**src/rtl/output_stationary_bus_arbiter.sv**
```systemverilog
// Round-robin owner of the shared result bus: one add or unload burst per grant, phase alternating per core.
// Grant and first beat one cycle after the IDLE sample; beats hold on w_bus_ready low indefinitely.
`ifndef OUT_ARB_NUM_CORES
`define OUT_ARB_NUM_CORES 4
`endif

module output_stationary_bus_arbiter #(
  parameter int NUM_CORES = `OUT_ARB_NUM_CORES,
  parameter int BURST_W   = 6,
  parameter int IDX_W     = $clog2(NUM_CORES)
) (
  input  logic                 w_clock,
  input  logic                 w_reset_n,
  input  logic                 w_clear,
  input  logic [NUM_CORES-1:0] w_req,
  input  logic [BURST_W-1:0]   w_add_len,
  input  logic [BURST_W-1:0]   w_unload_len,
  input  logic                 w_bus_ready,
  output logic [NUM_CORES-1:0] grant,
  output logic [IDX_W-1:0]     grant_idx,
  output logic [BURST_W-1:0]   burst,
  output logic                 add_en,
  output logic                 unload_en,
  output logic                 rw,
  output logic                 beat_valid,
  output logic [BURST_W-1:0]   addr,
  output logic                 done
);

  localparam logic [1:0] ST_IDLE = 2'd0;
  localparam logic [1:0] ST_XFER = 2'd1;
  localparam logic [1:0] ST_DONE = 2'd2;

  logic [1:0]           state_q, state_d;
  logic [NUM_CORES-1:0] phase_q, phase_d;
  logic [IDX_W-1:0]     ptr_q, ptr_d;
  logic [BURST_W-1:0]   count_q, count_d;
  logic [NUM_CORES-1:0] grant_q, grant_d;
  logic [IDX_W-1:0]     grant_idx_q, grant_idx_d;
  logic [BURST_W-1:0]   burst_q, burst_d;
  logic                 add_en_q, add_en_d;
  logic                 unload_en_q, unload_en_d;
  logic                 done_q, done_d;

  logic [IDX_W-1:0]     sel;
  logic                 sel_vld;
  int                   j;

  // Scan downward so the requester closest at or after the pointer wins last.
  always_comb begin
    sel     = '0;
    sel_vld = 1'b0;
    j       = 0;
    for (int i = NUM_CORES - 1; i >= 0; i--) begin
      j = int'(ptr_q) + i;
      if (j >= NUM_CORES) j = j - NUM_CORES;
      if (w_req[j]) begin
        sel     = IDX_W'(j);
        sel_vld = 1'b1;
      end
    end
  end

  always_comb begin
    state_d     = state_q;
    phase_d     = phase_q;
    ptr_d       = ptr_q;
    count_d     = count_q;
    grant_d     = grant_q;
    grant_idx_d = grant_idx_q;
    burst_d     = burst_q;
    add_en_d    = add_en_q;
    unload_en_d = unload_en_q;
    done_d      = 1'b0;
    case (state_q)
      ST_IDLE: begin
        if (sel_vld) begin
          grant_d     = NUM_CORES'(1) << sel;
          grant_idx_d = sel;
          add_en_d    = ~phase_q[sel];
          unload_en_d = phase_q[sel];
          burst_d     = phase_q[sel] ? w_unload_len : w_add_len;
          count_d     = '0;
          if (burst_d == '0) begin
            state_d = ST_DONE;
            done_d  = 1'b1;
          end else begin
            state_d = ST_XFER;
          end
        end
      end
      ST_XFER: begin
        if (w_bus_ready) begin
          count_d = count_q + BURST_W'(1);
          if (count_q == burst_q - BURST_W'(1)) begin
            state_d = ST_DONE;
            done_d  = 1'b1;
          end
        end
      end
      ST_DONE: begin
        phase_d[grant_idx_q] = ~phase_q[grant_idx_q];
        ptr_d       = (grant_idx_q == IDX_W'(NUM_CORES - 1)) ? '0 : grant_idx_q + IDX_W'(1);
        grant_d     = '0;
        grant_idx_d = '0;
        burst_d     = '0;
        add_en_d    = 1'b0;
        unload_en_d = 1'b0;
        state_d     = ST_IDLE;
      end
      default: state_d = ST_IDLE;
    endcase
    // Soft clear drops any burst in flight without a done pulse.
    if (w_clear) begin
      state_d     = ST_IDLE;
      phase_d     = '0;
      ptr_d       = '0;
      count_d     = '0;
      grant_d     = '0;
      grant_idx_d = '0;
      burst_d     = '0;
      add_en_d    = 1'b0;
      unload_en_d = 1'b0;
      done_d      = 1'b0;
    end
  end

  always_ff @(posedge w_clock or negedge w_reset_n) begin
    if (!w_reset_n) begin
      state_q     <= ST_IDLE;
      phase_q     <= '0;
      ptr_q       <= '0;
      count_q     <= '0;
      grant_q     <= '0;
      grant_idx_q <= '0;
      burst_q     <= '0;
      add_en_q    <= 1'b0;
      unload_en_q <= 1'b0;
      done_q      <= 1'b0;
    end else begin
      state_q     <= state_d;
      phase_q     <= phase_d;
      ptr_q       <= ptr_d;
      count_q     <= count_d;
      grant_q     <= grant_d;
      grant_idx_q <= grant_idx_d;
      burst_q     <= burst_d;
      add_en_q    <= add_en_d;
      unload_en_q <= unload_en_d;
      done_q      <= done_d;
    end
  end

  assign grant      = grant_q;
  assign grant_idx  = grant_idx_q;
  assign burst      = burst_q;
  assign add_en     = add_en_q;
  assign unload_en  = unload_en_q;
  assign rw         = unload_en_q;
  assign beat_valid = (state_q == ST_XFER);
  assign addr       = beat_valid ? count_q : '0;
  assign done       = done_q;

endmodule

```
**config.mk**
```make
export PLATFORM = ihp-sg13g2
export DESIGN_NAME = output_stationary_bus_arbiter
export DESIGN_NICKNAME = d
export VERILOG_FILES = /design/src/rtl/output_stationary_bus_arbiter.sv
export SDC_FILE = /design/constraint.sdc
export NUM_CORES = 1
export LEC_CHECK = 0
export BUFFER_PORTS_ARGS = -buffer_cell sg13g2_buf_4
export CORE_MARGIN = 30
export CORE_UTILIZATION = 56
export CTS_CLUSTER_DIAMETER = 40
export DETAILED_ROUTE_END_ITERATION = 10
export PLACE_DENSITY = 0.8
export REMOVE_ABC_BUFFERS = 1
export SYNTH_ARGS = -nofsm -noshare
export SYNTH_HDL_FRONTEND = slang
export SYNTH_SLANG_ARGS = --single-unit
```
**constraint.sdc**
```tcl
create_clock -name w_clock -period 1.72 [get_ports w_clock]
set_input_delay 0.258 -clock w_clock [delete_from_list [all_inputs] [get_ports w_clock]]
set_output_delay 0.258 -clock w_clock [all_outputs]
set_load 0.01 [all_outputs]
```
# After elaboration in Yosys (flattened, before gate mapping)
# Cells that the tools add are included.
# totals
regBits	29
# classes
bitwise	2
n_shift	1
addsub	10
n_eq_ne	7
magnitude_cmp	11
n_mux	69
reduce_logical	9
# op_table
cell	n
32-bit by 4-bit less-than comparator with 1-bit output, second input constant	4
32-bit 2-to-1 mux	4
6-bit 2-to-1 mux	7
2-bit 2-to-1 mux	14
1-bit 2-to-1 mux	24
6-bit one-hot mux with 2 select lines	2
4-bit 2-to-1 mux	4
1-bit binary-select mux with 2-bit select	6
3-bit by 3-bit subtractor with 4-bit output, second input constant	3
3-bit greater-or-equal comparator, second input constant	3
2-bit one-hot mux with 2 select lines	2
4-bit one-hot mux with 2 select lines	1
2-bit by 2-bit adder with 3-bit output, second input constant	2
6-bit by 1-bit adder with 6-bit output, second input constant	1
6-bit equality test	1
6-bit logical NOT	1
2-bit by 3-bit less-than comparator with 1-bit output, second input constant	2
3-bit inequality test, second input constant	2
1-bit one-hot mux with 2 select lines	3
3-bit AND reduction	2
3-bit nonzero test	2
6-bit by 1-bit subtractor with 6-bit output, second input constant	1
4-bit bitwise mux	1
2-bit equality test, second input constant	2
14 further kinds	15

# Depth between registers and ports, before layout
# Gate-level depths: netlist of the first run.
# depth
ltp_word	18
ltp_mapped	8

# Worst setup path before layout of the first run
# OpenSTA, ideal clock, no wires.
# synth_path
path_type	input port to flip-flop
startpoint	input port w_req[2]
endpoint	register burst_q[0] (netlist: burst[0])
path_buffers	1
setup_time_ps	127
arrival_time_ps	1117
path_slack_ps	475
path_stages	7
cell_sequence	nor2b_1 -> a221oi_1 -> o21ai_1 -> buf_4 -> and3_1 -> o21ai_1 -> nand3_1
# synth_between
elab_chain_cells	13
# synth_rtl
item	line	rtl
start, declared	15	input logic [NUM_CORES-1:0] w_req,
1-bit binary-select mux with 2-bit select	57	if (w_req[j]) begin
1-bit 2-to-1 mux (not written as such) (2 in series)	57	
2-bit 2-to-1 mux (4 in series)	57	
1-bit binary-select mux with 2-bit select	82	burst_d = phase_q[sel] ? w_unload_len : w_add_len;
1-bit 2-to-1 mux (not written as such)	82	
6-bit 2-to-1 mux	82	
6-bit 2-to-1 mux	77	if (sel_vld) begin
6-bit one-hot mux with 2 select lines	75	case (state_q)
6-bit 2-to-1 mux	114	if (w_clear) begin
end signal, assigned	147	burst_q <= burst_d;
end, declared	40	logic [BURST_W-1:0] burst_q, burst_d;
# Several ways; a longest one is shown, not always the timed one. The select of a mux whose other input is x is not followed.
# A chain may end at the register's enable or synchronous reset.

# Worst setup path in the final report of the first run
# layout_path
startpoint	register ptr_q[1]
endpoint	register burst_q[3] (netlist: burst[3])
# layout_between
elab_chain_cells	16
# layout_rtl
item	line	rtl
start, declared	36	logic [IDX_W-1:0] ptr_q, ptr_d;
start signal, assigned	143	ptr_q <= ptr_d;
2-bit by 2-bit adder with 3-bit output	55	j = int'(ptr_q) + i;
3-bit by 3-bit subtractor with 4-bit output or 3-bit greater-or-equal comparator (tied branches)	56	if (j >= NUM_CORES) j = j - NUM_CORES;
32-bit 2-to-1 mux	56	
1-bit binary-select mux with 2-bit select	57	
1-bit 2-to-1 mux (not written as such) (2 in series)	57	
2-bit 2-to-1 mux (4 in series)	57	
1-bit binary-select mux with 2-bit select	82	
1-bit 2-to-1 mux (not written as such)	82	
6-bit 2-to-1 mux	82	
6-bit 2-to-1 mux	77	
6-bit one-hot mux with 2 select lines	75	
6-bit 2-to-1 mux	114	
# Several ways; a longest one is shown, not always the timed one. The select of a mux whose other input is x is not followed.

==> results of run 1 <==
==> worst paths after layout <==
path	start	endpoint	slack (ps)	cells past startpoint
max reg2reg	ptr_q[1]$_DFFE_PN0P_	burst[3]$_DFFE_PN0P_	270	8
max	ptr_q[1]$_DFFE_PN0P_	burst[3]$_DFFE_PN0P_	270	8
min	w_reset_n	grant_idx[1]$_DFFE_PN0P_	240	1
min in group w_clock	add_en$_DFFE_PN0P_	add_en$_DFFE_PN0P_	300	2
min reg2reg	add_en$_DFFE_PN0P_	add_en$_DFFE_PN0P_	300	2
max in group asynchronous	w_reset_n	count_q[3]$_DFFE_PN0P_	1050	3
==> power groups by stage <==
stage	Combinational (W)	Clock (W)	Sequential, W
global placement	0.000320	0	0.00105
finish	0.000327	0.000353	0.00104
CTS	0.000331	0.000361	0.00104
detailed placement	0.000328	0	0.00105
global route	0.000357	0.000389	0.00104
floorplan	0.000158	0	0.00105
==> layout by cell type, fill, tap and decap left out, drive strengths merged, types with 4 or more instances in the layout <==
cell type / count
nor4: 8
xor2: 5
nand3: 13
and3: 15
nand2: 22
nand2b: 7
nor2b: 4
buf: 74
and2: 10
a21oi: 20
a221oi: 5
o21ai: 32
inv: 21
dfrbpq: 29
nand3b: 6
a22oi: 5
nor2: 19
==> per-stage QoR <==
| stage | setup WS, ps | total power (W) |
|---|---|---|
| detailed placement | 159 | 0.00138 |
| finish | 267 | 0.00172 |
| global route | 174 | 0.00179 |
| CTS | 281 | 0.00173 |
| floorplan | 340 | 0.00121 |
| global placement | 224 | 0.00137 |
==> flip-flops by register name, indices dropped and copies added, names as in the netlist <==
register   cells
grant          4
grant_idx      2
add_en         1
ptr_q          2
state_q        2
count_q        6
burst          6
rw             1
phase_q        4
done           1
==> layer usage <==
layer | GRT usage | vias to the layer above | part of all wire
Metal5 | 0 | - | 0
Metal4 | 0 | 0 | 0.028
Metal1 | - | 1006 | -
Metal3 | 0.0870 | 53 | 0.47
Metal2 | 0.132 | 848 | 0.50
==> cell families after synthesis <==
logic type	count (synthesis)	synth area share
buffers and inverters	30	0.0721
AOI/OAI and AO/OA	65	0.183
and+or+nand+nor	112	0.304
xor gates and xnor gates	7	0.0290
muxes	1	0.00518
DFF	29	0.406
==> cell type report <==
type | instances | area (um2) | area share
inverters | 18 | 98.0 | 0.0229
clock buffers | 9 | 131 | 0.0305
repair buffers | 65 | 795 | 0.185
flip-flops and latches | 29 | 1420 | 0.331
clock inverters | 3 | 16.3 | 0.00381
multi-input cells | 185 | 1830 | 0.426
==> impl_metrics.csv, run 1 <==
group,metric,value,unit
route,routed_wirelength,7.54,mm
cts,cts_htree_levels,3,
timing,final-setup-viol-count,0,
setup_path,worst_ep_arrival_time,1550,ps
synth,most_frequent_cell_after_synthesis,"sg13g2_o21ai_1",
setup_path,cells_along_the_critical_path,"nand2_2 -> a221oi_1 -> o21ai_1 -> buf_8 -> buf_1 -> a21oi_1 -> o21ai_1 -> nand3_1",
floorplan,taps,0,
timing,finalHoldViolCount,0,
timing,timing.setup.tns,0,ps
timing,timing.final.max_slew_violations,0,
hold_path,hold_path_class,"primary input to asynchronous set/reset pin",
cts,cts_sinks,29,
cts,cts.repair.resized,0,
power_and_ir_drop,p_comb_frac,0.190,
synth,synth.distinct_cells,32,
power_and_ir_drop,cellInternalPower,0.00135,W
layout,layout-area-overhead-vs-synth,22.5,%
route,wl_metal3,3.53,mm
cts,tritoncts,"built",
layout,final_nets,328,
cts,postCtsSetupRepairBufs,0,
placed_design,placed_cells_incl_taps,297,
placed_design,portBuffers,42,
floorplan,die-area,19300,um2
power_and_ir_drop,power_per_cell_area,401,nW/um2
layout,final_cells,309,
cts,cts.reportedPaths.clkPinSlew,40,ps
cts,clock-root-buffer,"sg13g2_buf_4",
route,via_count,1907,
global_route,globalRouteTotalUtil,0.0535,
setup_path,endpoint_kind,"register",
power_and_ir_drop,share_of_total_power_consumed_by_net_switching,0.214,
timing,fmax,0.688,GHz
route,routed-wl-metal4,213,um
layout,drive_gt1_frac,0.191,
timing,fin_worst_hold_slack,239,ps
route,drtPass1Iterations,4,
floorplan,rows,20,
route,wirelength_metal2,3.79,mm
floorplan,num_io_pins,43,
floorplan,design.core.area,5950,um2
power_and_ir_drop,share_seq_of_total_power,0.605,
synth,part_of_the_yosys_area_used_for_sequential_elements,0.406,
layout,post-route-util,0.720,
setup_path,start_kind,"register",
route,post_drt_wl_per_cell,24.4,um
setup_path,cp_common_cell,"sg13g2_o21ai_1",
cts,cts_hold_buf,0,
power_and_ir_drop,power.leakage,129,nW
power_and_ir_drop,p_sw,0.000368,W
setup_path,cpMaxStageDelayCell,"sg13g2_a221oi_1",
setup_path,critical_path_buf_inv_count,2,
setup_path,worstPathRequired,1820,ps
timing,tightestPinTransition,346,ps
synth,synthTopCellsByArea,"sg13g2_dfrbpq_1 41%, sg13g2_o21ai_1 8.3%, sg13g2_and3_1 5.4%",
timing,pins_over_their_fanout_limit,0,
floorplan,chipHeight,139,um
synth,post-synth-top-area-fraction,0.406,
synth,synth-main-ff-cell,"sg13g2_dfrbpq_1",
placed_design,hpwl,6.20,mm
cts,cts_inserted_buffers,9,
job,drv.max_cap_violation_count,0,
power_and_ir_drop,ir_drop,0.00379,V
setup_path,crit_path_max_cell_delay,310,ps
global_route,grt_max_degree,9,
synth,synth_seq_cells,29,
global_route,grt_antenna_before_repair,0,
timing,slew_headroom,0.862,
floorplan,die_w,139,um
route,drt_iter0_markers,84,
synth,ys_top_cells_by_count,"32 x sg13g2_o21ai_1, 29 x sg13g2_dfrbpq_1, 21 x sg13g2_nand2_1",
cts,worst_skew_pair.late_latency,220,ps
global_route,global_route.overflow_total,0,
global_route,first_pass_grt_wire_length,11.5,mm
timing,grt_setup_unrepaired,"false",
timing,final.period_utilization,0.845,
layout,filler_cell_count,297,
setup_path,worst-path-max-fanout,8,
placed_design,routabilityCongestion,0.524,
timing,clock_skew,5.56,ps
synth,syn_area,3500,um2
synth,synthDominantAreaCellType,"sg13g2_dfrbpq_1",
floorplan,initial_utilization,0.588,
route,remaining_antenna_violation_count,0,
timing,final.min_clock_period,1450,ps
synth,syn_avg_cell_area,14.3,um2
outcome,outcome,"completed",
layout,fin_area,4290,um2
cts,max-clock-path-buffers,2,
global_route,first_global_vias,1806,
setup_path,critPathKind,"register to register",
power_and_ir_drop,power.share.clock,0.205,
route,post-route-drc-count,0,
layout,n_antenna_cell,0,
synth,postSynthCellCount,244,
synth,ys.warnings.count,1,
setup_path,critPathTopFamily,"compound AO/OA/AOI/OAI gates",
placed_design,dpl_cell_area,4140,um2
route,via_per_inst,6.17,
No activity file was read; power rests on OpenSTA's default activity.
==> run 2: changes to the inputs <==
==> constraint.sdc (replaced) <==
create_clock -name w_clock -period 1.4 [get_ports w_clock]
set_input_delay 0.21 -clock w_clock [delete_from_list [all_inputs] [get_ports w_clock]]
set_output_delay 0.21 -clock w_clock [all_outputs]
set_load 0.01 [all_outputs]
==> run 2 against run 1 <==
Compared with the run above: cell area increased by 0.89%; clock-buffer cell count did not move; sequential power increased by 22%; maximum frequency rose by 11%; sequential share of layout area down 0.29 points; routed wire length is 1.8% lower; clock skew down 1.2 ps; power increased by 23%; non-clock buffer count up 6; die area did not move; first-iteration DRC count up 1.2%; clock power is 24% higher.
==> impl_metrics.csv, run 2 (synthesized netlist as in run 1, its figures left out) <==
group,metric,value,unit
outcome,outcome,"completed",
cts,worst_skew_pair.late_latency,210,ps
route,drt_iter0_markers,85,
setup_path,cpMaxStageDelayCell,"sg13g2_nand3b_1",
placed_design,hpwl,6.09,mm
timing,fmax,0.762,GHz
job,drv.max_cap_violation_count,0,
global_route,first_global_vias,1831,
global_route,globalRouteTotalUtil,0.0524,
floorplan,initial_utilization,0.588,
layout,drive_gt1_frac,0.203,
setup_path,worst_ep_arrival_time,1400,ps
route,route.top_layer_used,"Metal4",
route,via_per_inst,5.99,
placed_design,dpl_cell_area,4150,um2
layout,layout-area-overhead-vs-synth,23.6,%
layout,mostFrequentLayoutCell,"sg13g2_buf_4",
global_route,global_route.overflow_total,0,
layout,final_cells,315,
cts,clock-root-buffer,"sg13g2_buf_4",
setup_path,start_kind,"register",
route,drtPass1Iterations,4,
layout,final_nets,334,
route,remaining_antenna_violation_count,0,
setup_path,critPathKind,"register to register",
setup_path,worst-path-max-fanout,7,
power_and_ir_drop,share_of_total_power_consumed_by_net_switching,0.214,
cts,cts.repair.resized,0,
cts,tritoncts,"built",
power_and_ir_drop,share_seq_of_total_power,0.602,
timing,final-setup-viol-count,0,
power_and_ir_drop,p_comb_frac,0.191,
route,wirelength_metal2,3.63,mm
route,post-route-drc-count,0,
hold_path,hold_path_class,"primary input to asynchronous set/reset pin",
setup_path,r2r_cells,8,
power_and_ir_drop,ir_drop,0.0110,V
cts,max-clock-path-buffers,2,
route,routed-wl-metal4,227,um
cts,cts.reportedPaths.clkPinSlew,40,ps
placed_design,placed_cells_incl_taps,300,
timing,clock_skew,4.38,ps
route,routed_wirelength,7.40,mm
route,wl_metal3,3.54,mm
global_route,first_pass_grt_wire_length,11.4,mm
power_and_ir_drop,cellInternalPower,0.00166,W
setup_path,crit_path_max_cell_delay,270,ps
setup_path,setup.reg_to_reg.worst_slack,90,ps
floorplan,num_io_pins,43,
global_route,grt_max_degree,9,
floorplan,taps,0,
setup_path,crit-reg2reg-launch,"ptr_q[0]$_DFFE_PN0P_",
power_and_ir_drop,power_per_cell_area,489,nW/um2
setup_path,timing.rr.end,"burst[1]$_DFFE_PN0P_",
placed_design,portBuffers,42,
timing,tightestPinTransition,340,ps
layout,n_antenna_cell,0,
floorplan,rows,20,
global_route,grt_antenna_before_repair,0,
power_and_ir_drop,p_sw,0.000454,W
power_and_ir_drop,power.share.clock,0.207,
timing,final.period_utilization,0.938,
timing,timing.final.max_slew_violations,0,
setup_path,cells_along_the_critical_path,"inv_1 -> a221oi_1 -> buf_2 -> nand3b_1 -> buf_1 -> and3_1 -> o21ai_1 -> nand3_1",
cts,cts_hold_buf,0,
cts,cts_htree_levels,3,
setup_path,worstPathRequired,1490,ps
floorplan,chipHeight,139,um
layout,final_cell_mix,"51 x sg13g2_buf_4, 32 x sg13g2_o21ai_1, 29 x sg13g2_dfrbpq_1",
floorplan,die_w,139,um
cts,cts_sinks,29,
floorplan,design.core.area,5950,um2
setup_path,critical_path.endpoint,"burst[1]$_DFFE_PN0P_",
route,via_count,1887,
placed_design,routabilityCongestion,0.528,
timing,pins_over_their_fanout_limit,0,
timing,finalHoldViolCount,0,
setup_path,endpoint_kind,"register",
route,post_drt_wl_per_cell,23.5,um
timing,final.min_clock_period,1310,ps
floorplan,die-area,19300,um2
timing,slew_headroom,0.864,
layout,fin_area,4330,um2
setup_path,startpoint,"ptr_q[0]$_DFFE_PN0P_",
power_and_ir_drop,power.leakage,130,nW
cts,cts_inserted_buffers,9,
[run 2: stage by stage]
step | util | hold WS, ps | setup TNS, ps | setup slack [ps] | total power (W)
2_1_floorplan | - | 266 | 0 | 67.7 | 0.00148
3_3_place_gp | 0.698 | 287 | -2.21 | -2.21 | 0.00168
3_5_place_dp | 0.698 | 291 | -184 | -39.1 | 0.00169
4_1_cts | 0.723 | 198 | 0 | 19.2 | 0.00213
5_1_grt | 0.727 | 185 | -28.2 | -19.4 | 0.00220
6_report | 0.727 | 203 | 0 | 86.8 | 0.00212
[run 2: worst max-delay path: cells and delay by family, from the launching register on]
kind / cells / cell delay, ps
simple gates: 3 / 450
flops: 1 / 190
buf+inv: 3 / 370
compound gates: 2 / 180
[run 2: layer usage]
metal,global-route usage,up-vias
Metal1,-,1019
Metal2,0.124,822
Metal3,0.0890,46
Metal4,0,0
Metal5,0,-
[run 2: worst min-delay path by stage]
stage                             from                      to  cells after the start
global placement    add_en$_DFFE_PN0P_      add_en$_DFFE_PN0P_                      2
global route                 w_reset_n  phase_q[3]$_DFFE_PN0P_                      1
detailed placement  add_en$_DFFE_PN0P_      add_en$_DFFE_PN0P_                      2
floorplan                      w_clear  phase_q[0]$_DFFE_PN0P_                      1
finish                       w_reset_n  phase_q[3]$_DFFE_PN0P_                      1
CTS                          w_reset_n  phase_q[3]$_DFFE_PN0P_                      1
[run 2: power by group through the flow]
stage / registers [W] / clock network [W] / logic [W]
global placement: 0.00128 / 0 / 0.000398
finish: 0.00127 / 0.000438 / 0.000404
floorplan: 0.00129 / 0 / 0.000195
detailed placement: 0.00129 / 0 / 0.000407
global route: 0.00128 / 0.000476 / 0.000445
CTS: 0.00127 / 0.000446 / 0.000408
[run 2: layout make-up]
cell class / count / area [um2]
clock buffers: 9 / 131
clock inverters: 3 / 16.3
fillers: 283 / 1630
inverters: 18 / 98.0
multi-input cells: 185 / 1830
flip-flops and latches: 29 / 1420
repair buffers: 71 / 833
[run 2: timing repair]
action	in CTS	in global routing
setup buffers	0	3
endpoints found under the hold margin	0	0
endpoints found under the setup margin	0	9
==> run 3: changes to the inputs <==
--- a/config.mk
+++ b/config.mk
@@ -5,6 +5,7 @@
 export SDC_FILE = /design/constraint.sdc
 export NUM_CORES = 1
 export LEC_CHECK = 0
+export ABC_AREA = 1
 export BUFFER_PORTS_ARGS = -buffer_cell sg13g2_buf_4
 export CORE_MARGIN = 30
 export CORE_UTILIZATION = 56
==> run 3 against run 2 <==
Compared with the run above: the flow now finishes with violations (negative setup slack); synthesized area decreased by 2.6%; via count increased by 4.8%; flip-flop and latch count unchanged; non-clock buffer count increased by 24; cell count increased by 15%; synthesized cell count increased by 6.1%; clock-buffer cell count unchanged; core utilization increased by 5.7 points; hold slack got worse by 6.0 ps; sequential power increased by 31%; register-to-register slack got worse by 340 ps; combinational power increased to 4.7 times the previous value.
==> impl_metrics.csv, run 3 <==
group,metric,value,unit
timing,grt_setup_unrepaired,"true",
global_route,grt_antenna_before_repair,0,
setup_path,crit-reg2reg-launch,"ptr_q[0]$_DFFE_PN0P_",
placed_design,routabilityCongestion,0.539,
timing,final-setup-viol-count,9,
route,routed_wirelength,7.93,mm
route,post-route-drc-count,0,
layout,final_nets,381,
floorplan,die_w,138,um
timing,finalWorstSetupSlack,-257,ps
timing,slew_headroom,0.901,
setup_path,critical_path_buf_inv_count,2,
route,drt_iter0_markers,122,
route,wl_metal3,3.52,mm
floorplan,initial_utilization,0.580,
power_and_ir_drop,ir_drop,0.00978,V
floorplan,taps,0,
synth,postSynthCellCount,259,
global_route,first_pass_grt_wire_length,12.3,mm
power_and_ir_drop,p_sw,0.00137,W
setup_path,worst-path-max-fanout,8,
setup_path,setup.reg_to_reg.worst_slack,-260,ps
layout,final_cell_mix,"51 x sg13g2_buf_4, 44 x sg13g2_buf_1, 42 x sg13g2_nand2_1",
layout,mostFrequentLayoutCell,"sg13g2_buf_4",
timing,fin_worst_hold_slack,197,ps
layout,multiInputGateArea,1750,um2
setup_path,crit_path_max_cell_delay,190,ps
timing,clock_skew,5.59,ps
synth,syn_area,3410,um2
setup_path,worstPathRequired,1480,ps
placed_design,placed_cells_incl_taps,338,
timing,finalHoldViolCount,0,
floorplan,chipHeight,138,um
power_and_ir_drop,cellInternalPower,0.00262,W
synth,synthTopCellsByArea,"sg13g2_dfrbpq_1 42%, sg13g2_nand2_1 11%, sg13g2_o21ai_1 7.2%",
synth,most_frequent_cell_after_synthesis,"sg13g2_nand2_1",
floorplan,die-area,19000,um2
layout,final_cells,362,
power_and_ir_drop,p_comb_frac,0.472,
layout,post-route-util,0.784,
layout,layout-area-overhead-vs-synth,35.2,%
timing,timing.final.max_slew_violations,0,
synth,ys.warnings.count,1,
timing,tightestPinTransition,247,ps
synth,part_of_the_yosys_area_used_for_sequential_elements,0.417,
layout,n_antenna_cell,0,
global_route,first_global_vias,2035,
cts,worst_skew_pair.late_latency,220,ps
outcome,violated_checks,"negative setup slack",
route,routed-wl-metal4,281,um
power_and_ir_drop,share_of_total_power_consumed_by_net_switching,0.343,
cts,cts_sinks,29,
synth,post-synth-top-area-fraction,0.417,
setup_path,critPathKind,"register to register",
floorplan,design.core.area,5880,um2
route,drtPass1Iterations,4,
route,remaining_antenna_violation_count,0,
floorplan,rows,20,
synth,syn_avg_cell_area,13.2,um2
cts,cts_inserted_buffers,9,
setup_path,timing.rr.end,"done$_DFF_PN0_",
cts,cts_htree_levels,3,
power_and_ir_drop,power.leakage,112,nW
timing,fmax,0.603,GHz
floorplan,num_io_pins,43,
setup_path,startpoint,"ptr_q[0]$_DFFE_PN0P_",
power_and_ir_drop,power_per_cell_area,867,nW/um2
setup_path,start_kind,"register",
placed_design,hpwl,6.29,mm
layout,filler_cell_count,267,
global_route,grt_max_degree,9,
job,drv.max_cap_violation_count,0,
outcome,outcome,"finished with violations",
timing,final.min_clock_period,1660,ps
cts,cts.reportedPaths.clkPinSlew,40,ps
layout,drive_gt1_frac,0.293,
synth,synth-main-ff-cell,"sg13g2_dfrbpq_1",
route,via_count,1977,
setup_path,r2r_cells,17,
setup_path,endpoint_kind,"register",
setup_path,worst_ep_arrival_time,1740,ps
timing,final.period_utilization,1.18,
setup_path,cells_along_the_critical_path,"buf_8 -> xor2_1 -> nand2_2 -> nand2_2 -> nand2_2 -> nand3_1 -> nand2_2 -> nand2_2 -> nor2_2 -> nor2_2 -> buf_2 -> nand3b_1 -> nand2_2 -> nand2_1 -> nor2_2 -> nand2_2 -> o21ai_1",
route,via_per_inst,5.46,
placed_design,portBuffers,42,
power_and_ir_drop,power.share.clock,0.113,
cts,tritoncts,"built",
cts,clock-root-buffer,"sg13g2_buf_4",
setup_path,critPathTopFamily,"simple AND/OR/NAND/NOR gates",
global_route,globalRouteTotalUtil,0.0572,
timing,pins_over_their_fanout_limit,0,
layout,seqCellArea,1420,um2
timing,timing.setup.tns,-1720,ps
power_and_ir_drop,share_seq_of_total_power,0.414,
route,wirelength_metal2,4.13,mm
synth,ys_top_cells_by_count,"51 x sg13g2_nand2_1, 36 x sg13g2_inv_1, 29 x sg13g2_dfrbpq_1",
synth,synth.distinct_cells,27,
cts,max-clock-path-buffers,2,
synth,synthDominantAreaCellType,"sg13g2_dfrbpq_1",
route,post_drt_wl_per_cell,21.9,um
setup_path,cp_common_cell,"sg13g2_nand2_2",
setup_path,cpMaxStageDelayCell,"sg13g2_dfrbpq_1",
hold_path,hold_path_class,"primary input to asynchronous set/reset pin",
global_route,global_route.overflow_total,0,
synth,synth_seq_cells,29,
[run 3: cell count changes after synthesis, moves of 10 or more]
cell	previous run	this run
sg13g2_nand2_1	21	51
sg13g2_inv_1	18	36
sg13g2_and2_1	10	0
sg13g2_nand2_2	1	15
sg13g2_and3_1	15	0
[run 3: final cells by class]
| cell class | count | area share |
|---|---|---|
| clock buffer | 9 | 0.0284 |
| clock inverter | 3 | 0.00354 |
| inverter | 38 | 0.0488 |
| multi-input combinational | 188 | 0.379 |
| sequential | 29 | 0.308 |
| timing repair buffer | 95 | 0.232 |
[run 3: worst reg2reg max path: cells and delay by family (launching register included)]
kind | cells | stage delay [ps]
AO/OA/AOI/OAI | 1 | 110
flip-flops | 1 | 190
AND/OR/NAND/NOR | 13 | 890
XOR/XNOR | 1 | 150
buffers and inverters | 2 | 190
[run 3: per-stage QoR]
| stage | worst slack [ps] | instance area [um2] | power (W) |
|---|---|---|---|
| 3_5_place_dp | -271 | 4300 | 0.00340 |
| 4_1_cts | -242 | 4520 | 0.00393 |
| 5_1_grt | -388 | 4610 | 0.00426 |
| 3_3_place_gp | -185 | 4300 | 0.00336 |
| 6_report | -257 | 4610 | 0.00400 |
| 2_1_floorplan | -169 | 3340 | 0.00258 |
[run 3: how the worst max path moves through the flow]
stage / end / slack [ps] / cells past startpoint
4_1_cts: done$_DFF_PN0_ / -240 / 17
6_report: done$_DFF_PN0_ / -260 / 17
2_1_floorplan: state_q[1]$_DFFE_PN0P_ / -170 / 15
3_5_place_dp: done$_DFF_PN0_ / -270 / 18
5_1_grt: done$_DFF_PN0_ / -390 / 21
3_3_place_gp: done$_DFF_PN0_ / -190 / 18
[run 3: power groups by stage]
stage	registers (W)	logic (W)	clock network, W
after detailed placement	0.00167	0.00173	0
after CTS	0.00166	0.00182	0.000455
final	0.00166	0.00189	0.000453
after global placement	0.00167	0.00170	0
after floorplan	0.00168	0.000905	0
after global routing	0.00168	0.00208	0.000491
[run 3: kinds of logic (layout without fill, tap and decap cells)]
logic type                after synthesis  in the layout  share of synthesized area
and+or+nand+nor                       138            138                      0.351
buffers and inverters                  42            145                     0.0847
DFF                                    29             29                      0.417
xor gates and xnor gates                5              5                     0.0213
AOI/OAI and AO/OA                      45             45                      0.126
[run 3: repair_timing]
| item | CTS | global route |
|---|---|---|
| endpoints found under the setup margin | 9 | 21 |
| gates resized for setup | 6 | 13 |
| hold buffers | 0 | 0 |
| setup buffers | 7 | 5 |
| pin swaps | 11 | 13 |
[run 3: metal layers]
metal   vias to the layer above  GRT usage  share of wire
Metal5                        -          0              0
Metal4                        0          0          0.035
Metal3                       48     0.0940           0.44
Metal2                      878      0.140           0.52
Metal1                     1051          -              -
